## src/rtl/fifo_1w1r_pkg.sv

```systemverilog
// Shared defaults for the fifo_1w1r buffering stage and its storage macro.
package fifo_1w1r_pkg;

    localparam int unsigned DEF_ELEMENTS_W = 7;
    localparam int unsigned DEF_WIDTH      = 32;

endpackage

```

## src/rtl/fifo_1w1r_mem.sv

```systemverilog
// 1-write/1-read storage macro: synchronous write, registered read address,
// readdata follows the registered address so it holds while read is low.
module mem_1w1r #(
    parameter int unsigned ELEMENTS_W = 7,
    parameter int unsigned WIDTH      = 32
) (
    input  logic                  clk,
    input  logic                  write,
    input  logic [ELEMENTS_W-1:0] writeaddress,
    input  logic [WIDTH-1:0]      writedata,
    input  logic                  read,
    input  logic [ELEMENTS_W-1:0] readaddress,
    output logic [WIDTH-1:0]      readdata
);

    localparam int unsigned DEPTH = 1 << ELEMENTS_W;

    logic [WIDTH-1:0]      mem [DEPTH];
    logic [ELEMENTS_W-1:0] raddr_q;

    always_ff @(posedge clk) begin
        if (write) begin
            mem[writeaddress] <= writedata;
        end
        if (read) begin
            raddr_q <= readaddress;
        end
    end

    assign readdata = mem[raddr_q];

endmodule

```

## src/rtl/fifo_1w1r.sv

```systemverilog
// Show-ahead valid/ready FIFO around mem_1w1r; the presented head keeps its
// storage slot until popped, so full accounting includes out_valid.
module fifo_1w1r
    import fifo_1w1r_pkg::*;
#(
    parameter int unsigned ELEMENTS_W = DEF_ELEMENTS_W,
    parameter int unsigned WIDTH      = DEF_WIDTH
) (
    input  logic                  clk,
    input  logic                  rst_n,
    input  logic                  flush,
    input  logic                  in_valid,
    output logic                  in_ready,
    input  logic [WIDTH-1:0]      in_data,
    output logic                  out_valid,
    input  logic                  out_ready,
    output logic [WIDTH-1:0]      out_data,
    output logic [ELEMENTS_W:0]   count
);

    localparam int unsigned           DEPTH     = 1 << ELEMENTS_W;
    localparam logic [ELEMENTS_W:0]   DEPTH_CNT = (ELEMENTS_W + 1)'(DEPTH);

    logic [ELEMENTS_W-1:0] wptr;
    logic [ELEMENTS_W-1:0] rptr;
    logic [ELEMENTS_W:0]   mem_count;
    logic [ELEMENTS_W:0]   mem_count_nxt;
    logic                  full;
    logic                  push;
    logic                  load;
    logic                  pop;
    logic                  mem_write;
    logic                  mem_read;

    always_comb begin
        count         = mem_count + {{ELEMENTS_W{1'b0}}, out_valid};
        full          = (count == DEPTH_CNT);
        in_ready      = !full;
        push          = in_valid && in_ready;
        load          = (mem_count != '0) && (!out_valid || out_ready);
        pop           = out_valid && out_ready && !load;
        // Flush and reset must not disturb storage or the read address.
        mem_write     = push && !flush && rst_n;
        mem_read      = load && !flush && rst_n;
        mem_count_nxt = mem_count + {{ELEMENTS_W{1'b0}}, push}
                                  - {{ELEMENTS_W{1'b0}}, load};
    end

    always_ff @(posedge clk) begin
        if (!rst_n || flush) begin
            wptr      <= '0;
            rptr      <= '0;
            mem_count <= '0;
            out_valid <= 1'b0;
        end else begin
            if (push) begin
                wptr <= wptr + 1'b1;
            end
            if (load) begin
                rptr <= rptr + 1'b1;
            end
            mem_count <= mem_count_nxt;
            if (load) begin
                out_valid <= 1'b1;
            end else if (pop) begin
                out_valid <= 1'b0;
            end
        end
    end

    mem_1w1r #(
        .ELEMENTS_W (ELEMENTS_W),
        .WIDTH      (WIDTH)
    ) u_mem (
        .clk          (clk),
        .write        (mem_write),
        .writeaddress (wptr),
        .writedata    (in_data),
        .read         (mem_read),
        .readaddress  (rptr),
        .readdata     (out_data)
    );

`ifndef SYNTHESIS
    assert property (@(posedge clk) disable iff (!rst_n) !(push && full));
    assert property (@(posedge clk) disable iff (!rst_n) !(load && (mem_count == '0)));
    assert property (@(posedge clk) disable iff (!rst_n) count <= DEPTH_CNT);
`endif

endmodule

```

## config.mk

```make
export PLATFORM = asap7
export DESIGN_NAME = fifo_1w1r
export DESIGN_NICKNAME = d
export VERILOG_FILES = /design/src/rtl/fifo_1w1r_pkg.sv /design/src/rtl/fifo_1w1r_mem.sv /design/src/rtl/fifo_1w1r.sv
export SDC_FILE = /design/constraint.sdc
export NUM_CORES = 2
export LEC_CHECK = 0
export BUFFER_PORTS_ARGS = -buffer_cell BUFx2_ASAP7_75t_R
export CAP_MARGIN = 40
export CORE_MARGIN = 2.5
export CORE_UTILIZATION = 57
export CORNER = TC
export DETAILED_ROUTE_END_ITERATION = 8
export GPL_ROUTABILITY_DRIVEN = 0
export PLACE_DENSITY = 0.83
export SYNTH_ARGS = -nofsm -noshare
export SYNTH_HDL_FRONTEND = slang
export SYNTH_HIERARCHICAL = 1
export SYNTH_MINIMUM_KEEP_SIZE = 0
export SYNTH_SLANG_ARGS = --single-unit
```

## constraint.sdc

```tcl
# times in ps, capacitances in fF
create_clock -name clk -period 520 [get_ports clk]
set_clock_uncertainty 20 [all_clocks]
set_input_delay 52 -clock clk [delete_from_list [all_inputs] [get_ports clk]]
set_output_delay 52 -clock clk [all_outputs]
set_load 1 [all_outputs]
```

# --- After elaboration in Yosys (flattened, before gate mapping) ---
# Memories as Yosys holds them, arrays and structs flattened. A register that Yosys moved wholly into a read port is not among the register bits.
# Cells that the tools add are included.
op_classes:
  add_sub_neg: 5
  mul: 0
  div: 0
  order_cmp: 0
  n_eq_ne: 1
  n_shift: 0
  n_mux: 5
  bitwise: 0
  n_reduce_logical: 17
ops:
  columns: ["cell", "count"]
  rows:
  - ["8-bit by 1-bit adder with 8-bit output", 2]
  - ["7-bit by 1-bit adder with 7-bit output (second input constant)", 2]
  - ["8-bit equality test (second input constant)", 1]
  - ["1-bit logical AND", 8]
  - ["8-bit nonzero test", 1]
  - ["8-bit by 1-bit subtractor with 8-bit output", 1]
  - ["7-bit 2-to-1 mux", 1]
  - ["1-bit zero test", 5]
  - ["1-bit 2-to-1 mux", 4]
  - ["1-bit logical OR", 2]
  - ["2-bit nonzero test", 1]
totals:
  reg_bits: 30
  latchBits: 0
  ram_bits: 4096
  mem_bits_ro: 0
  inputBits: 37
  output_inout_bits: 42
  n_memories: 1
memory_table:
  columns: ["memory", "words", "width", "rd", "rd_clocked_by_memory_dff", "write_ports", "line", "source"]
  rows:
  - ["u_mem.mem", 128, 32, 1, 1, 1, "fifo_1w1r_mem.sv:18", "logic [WIDTH-1:0] mem [DEPTH];"]

# --- Logic depth before layout (Yosys ltp) ---
depth:
  word_depth: 8
  mapped_depth: 16
  mapped_depth_nobuf: 12

# --- Cells and area by module ---
# The synthesis kept the hierarchy.
by_module_without_submodules:
  columns: ["module", "instances", "cells_per_inst", "area_per_inst_um2", "seq_area_each_um2"]
  rows:
  - ["mem_1w1r", 1, 21595, 2730.120, 1198.476]
  - ["fifo_1w1r", 1, 176, 21.885, 6.707]

# --- Worst setup path after synthesis ---
# Ideal clock, no wire load.
synth_timing:
  path_type: "register to register"
  from: "register mem_count[1]"
  to: "memory u_mem.mem[20][18]"
  t_arrival_ps: 511.8
  t_required_ps: 494.2
  slack_ps: -17.6
  path_stages_with_launch: 17
  path_buffers: 6
  path_cell_list: "DFFHQNx1 > BUFx6f > OR3x1 > BUFx6f > OA211x2 > OA222x2 > OR2x6 > BUFx12f > NOR2x1 > AND2x2 > AND3x1 > BUFx2 > AND2x2 > BUFx2 > BUFx2 > NOR2x1 > AO21x1"
synth_between:
  elab_chain_len: 8
synth_lines:
  columns: ["element", "line", "source"]
  rows:
  - ["start: declaration", "fifo_1w1r.sv:26", "logic [ELEMENTS_W:0] mem_count;"]
  - ["start signal: assignment", "fifo_1w1r.sv:62", "mem_count <= mem_count_nxt;"]
  - ["8-bit by 1-bit adder with 8-bit output", "fifo_1w1r.sv:36", "count = mem_count + {{ELEMENTS_W{1'b0}}, out_valid};"]
  - ["8-bit equality test", "fifo_1w1r.sv:37", "full = (count == DEPTH_CNT);"]
  - ["1-bit zero test", "fifo_1w1r.sv:38", "in_ready = !full;"]
  - ["1-bit logical AND", "fifo_1w1r.sv:39", "push = in_valid && in_ready;"]
  - ["1-bit logical AND (2 in a row)", "fifo_1w1r.sv:43", "mem_write = push && !flush && rst_n;"]
  - ["via mem_write", "fifo_1w1r.sv:32", "logic mem_write;"]
  - ["1-bit 2-to-1 mux", "fifo_1w1r_mem.sv:22", "if (write) begin"]
  - ["1-bit 2-to-1 mux (implied by the code)", "fifo_1w1r_mem.sv:23", "mem[writeaddress] <= writedata;"]
  - ["end: declaration", "fifo_1w1r_mem.sv:18", null]
# The timed path passes the listed nets, and every way through them passes these cells.

==> key figures <==
Outcome
  • Status: complete, but fails checks
  • Failing checks: negative setup slack

Die
  • Die area: between 0.005 and 0.006 sq mm
  • Row count: 256
  • Total core area: 0.00480 sq mm
  • Total I/O pin count: 79
  • Die Y: approximately 74 microns
  • Initial Util: 57.3%
  • Die X: 74.5 microns

Route
  • Via density: around 8.7
  • M4 routed WL: around 14000 microns
  • Vias: about 200k
  • Routed WL per cell: 3.30 microns
  • DR WL M3: around 35000 microns
  • Routed Antenna Nets: 0
  • DR DRC count: 0
  • Drt pass-1 iters: 5
  • Final wirelength: between 70000 and 80000 microns
  • WL M2: 22500 microns
  • Drt initial violations: between 5000 and 6000

Synthesis
  • Commonest cells in the netlist: 4613 x AO21x1, 4133 x DFFHQNx1, 4097 x NOR2x1
  • Syn Nets: 21800
  • Yosys warnings: 33
  • Most frequent cell after synthesis: AO21x1
  • Synthesized flop and latch total: about 4100
  • Part of the Yosys area used for sequential elements: a little over two fifths
  • FFs w/ async S/R, synth: 0%
  • Synth Flop Type: DFFHQNx1
  • Top post-synthesis cells by area: DFFHQNx1 44%, AO21x1 15%, NOR2x1 13%, OA211x2 7.0%, BUFx2 5.5%
  • Netlist Area Pre-Place: ~0.0028 sq mm
  • Yosys top cell by area: DFFHQNx1
  • Synth top area share: a little over two fifths
  • Syn_area_per_cell: 0.126 sq um
  • Synth cell types: between 40 and 50
  • Cells after Synth: between 20000 and 25000

Finish
  • Ant diodes: 0
  • Nets@finish: 21600
  • Share of cells above drive strength 1: 23.1%
  • Fill count: 21600
  • Area growth, synth to finish: 7.21%
  • Post-route cell area: slightly below 0.003 sq mm

Critical path
  • Max incr delay on CP: about 81 ps
  • CP cell instances: BUFx6f > BUFx6f > BUFx10 > OA211x2 > OA21x2 > OR4x1 > OA211x2 > AO21x1 > AO221x1 > BUFx2
  • CP Launch Type: flip-flop
  • WP data arrival: around 620 ps
  • Worst path required time: around 450 ps
  • Worst path slowest cell: DFFHQNx3
  • Largest delay share family, worst path: compound AO/OA/AOI/OAI gates
  • Crit path kind: reg -> out
  • Setup crit end kind: primary output
  • Critical path buffers and inverters: 4
  • CP max FO: 30

Clocking
  • Clk pin slew, worst setup/hold paths: around 17 ps
  • H-tree levels: 4
  • Skew-Pair Late Insertion Delay: 140 ps
  • Bufs on Longest Clock Path: 4
  • TritonCTS Sinks: approximately 4100
  • Clk Tree Root Cell: BUFx16f
  • CTS tree: done
  • Total CTS buffers: about 210

Power
  • NetSw: 0.00778 W
  • Clock power frac: 32.0%
  • Cell Int Power: around 0.018 W
  • Share of total power in combinational logic: between 30% and 40%
  • Worst ir drop on vdd: 0.00623 V
  • Switching Fraction: 30.3%
  • Cell Pwr Density: around 8700 mW/mm^2
  • Leakage: 3130 nW
  • Share of power burned in registers: a little under two fifths

Timing
  • RSZ-0062 raised after global routing: true
  • Final hold vios: 0
  • Max Slew Vio Count: 0
  • Crit path time final: roughly 690 ps
  • Final setup margin: -171 ps
  • Period utilization: 133%
  • Hold_ws: around 24 ps
  • TNS Setup: -5043 ps
  • Worst Max-Slew Pin Slew: about 290 ps
  • Max Clk Rate: roughly 1400 MHz
  • Final setup viols: 35
  • Rel. slew slack: a little over a tenth

Global route
  • GRT Util Overall: between 10% and 20%
  • Total grt overflow: 0
  • Number of global-route vias before repair: between 150k and 200k
  • First-pass GRT wire length: about 100000 microns
  • Largest net degree at the start of global routing: 77

Place
  • Port-buffer cells: 78
  • Final HPWL DP: roughly 49000 microns
  • Placed Area: roughly 0.0028 sq mm

Run
  • MaxCap Viol Count: 0

Min path
  • Hold WC Path Type: in -> reg
[final timing paths]
kind                                from                          end  slack (ps)  cells past startpoint
max                            flip-flop                 out_data[12]        -171                     10
min                          in_data[26]  u_mem/mem[15][26]$_DFFE_PP_          24                      5
max reg2reg      mem_count[4]$_SDFF_PP0_  u_mem/mem[61][13]$_DFFE_PP_          -2                     13
min reg2reg  u_mem/mem[13][31]$_DFFE_PP_  u_mem/mem[13][31]$_DFFE_PP_          45                      2
[placed cells by master, fill, tap and decap left out, types with 24 or more instances in the layout]
cell type,n
BUFx6f,636
AO32x1,24
AOI211x1,191
AO221x1,42
AOI21x1,101
OR2x2,275
OAI21x1,75
AO33x2,27
BUFx16f,25
AO21x1,4600
AND2x2,507
AND2x4,32
BUFx3,718
OR4x1,314
BUFx2,219
BUFx10,91
INVx1,1382
OA21x2,191
OR3x1,141
BUFx24,229
OA211x2,1662
DFFHQNx1,4127
OA33x2,52
INVx3,26
BUFx4f,72
NOR2x1,4090
NAND2x1,1458
AND3x1,109
BUFx12f,79
[through the flow]
step | total power (W) | std cells | util (%) | setup slack [ps]
final | 0.0257 | 22500 | 61.5 | -171
after global routing | 0.0260 | 22500 | 61.5 | -176
after CTS | 0.0253 | 22400 | 61.2 | -175
after detailed placement | 0.0171 | 21900 | 58.3 | -34.7
after global placement | 0.0171 | 21900 | 58.2 | -31.5
after floorplan | 0.0152 | 21800 | - | -4.19
[layout make-up]
| cell class | instances | area [sq um] | area share [%] |
|---|---|---|---|
| clock buffers | 333 | 112 | 3.80 |
| clock inverters | 48 | 5.73 | 0.194 |
| inverters | 1387 | 61.1 | 2.07 |
| multi-input cells | 14100 | 1330 | 45.0 |
| flip-flops and latches | 4133 | 1210 | 40.9 |
| well taps | 770 | 22.5 | 0.761 |
| repair buffers | 1748 | 217 | 7.35 |
| repair inverters | 1 | 0.190 | 0.00642 |
[routing by layer]
metal / vias to the layer above / GRT usage (%) / share of wire, %
M4: 1405 / 6.16 / 19
M5: 93 / 3.69 / 4.0
M1: 71700 / - / -
M2: 106000 / 33.9 / 30
M3: 17000 / 30.4 / 47
M7: - / 0.0217 / 0.016
M6: 4 / 0.157 / 0.24
[cells by family after synthesis]
group | after synthesis | synth area share, %
AOI/OAI and AO/OA | 7038 | 25.5
and+or+nand+nor | 6993 | 22.4
DFF | 4133 | 43.8
buffers and inverters | 3587 | 8.13
xor gates and xnor gates | 19 | 0.112
adders and majority gates | 1 | 0.00742
[registers in the layout (all words and copies together) (netlist names), named ones only]
signal	cells
rptr	7
out_valid	1
wptr	7
mem_count	8
u_mem/raddr_q	7
u_mem/mem	4096
[power groups by stage]
stage,logic [W],clock network (W),registers [W]
after floorplan,0.00530,0,0.00986
after global placement,0.00722,0,0.00988
after detailed placement,0.00725,0,0.00988
after CTS,0.00763,0.00815,0.00957
after global routing,0.00806,0.00841,0.00954
final,0.00790,0.00821,0.00955
[worst min-delay path, stage by stage]
cell	delay [ps]
BUFx2	15
BUFx2	17
BUFx4	41
BUFx3	38
AO21x1	24
[what timing repair did]
item	4_1_cts	5_1_grt
endpoints found under the setup margin	253	1357
hold buffers	154	0
hold endpoints to repair	2094	0
pin swaps	48	52
setup buffers	23	26
gates cloned	10	10
No activity file was read; power rests on OpenSTA's default activity.
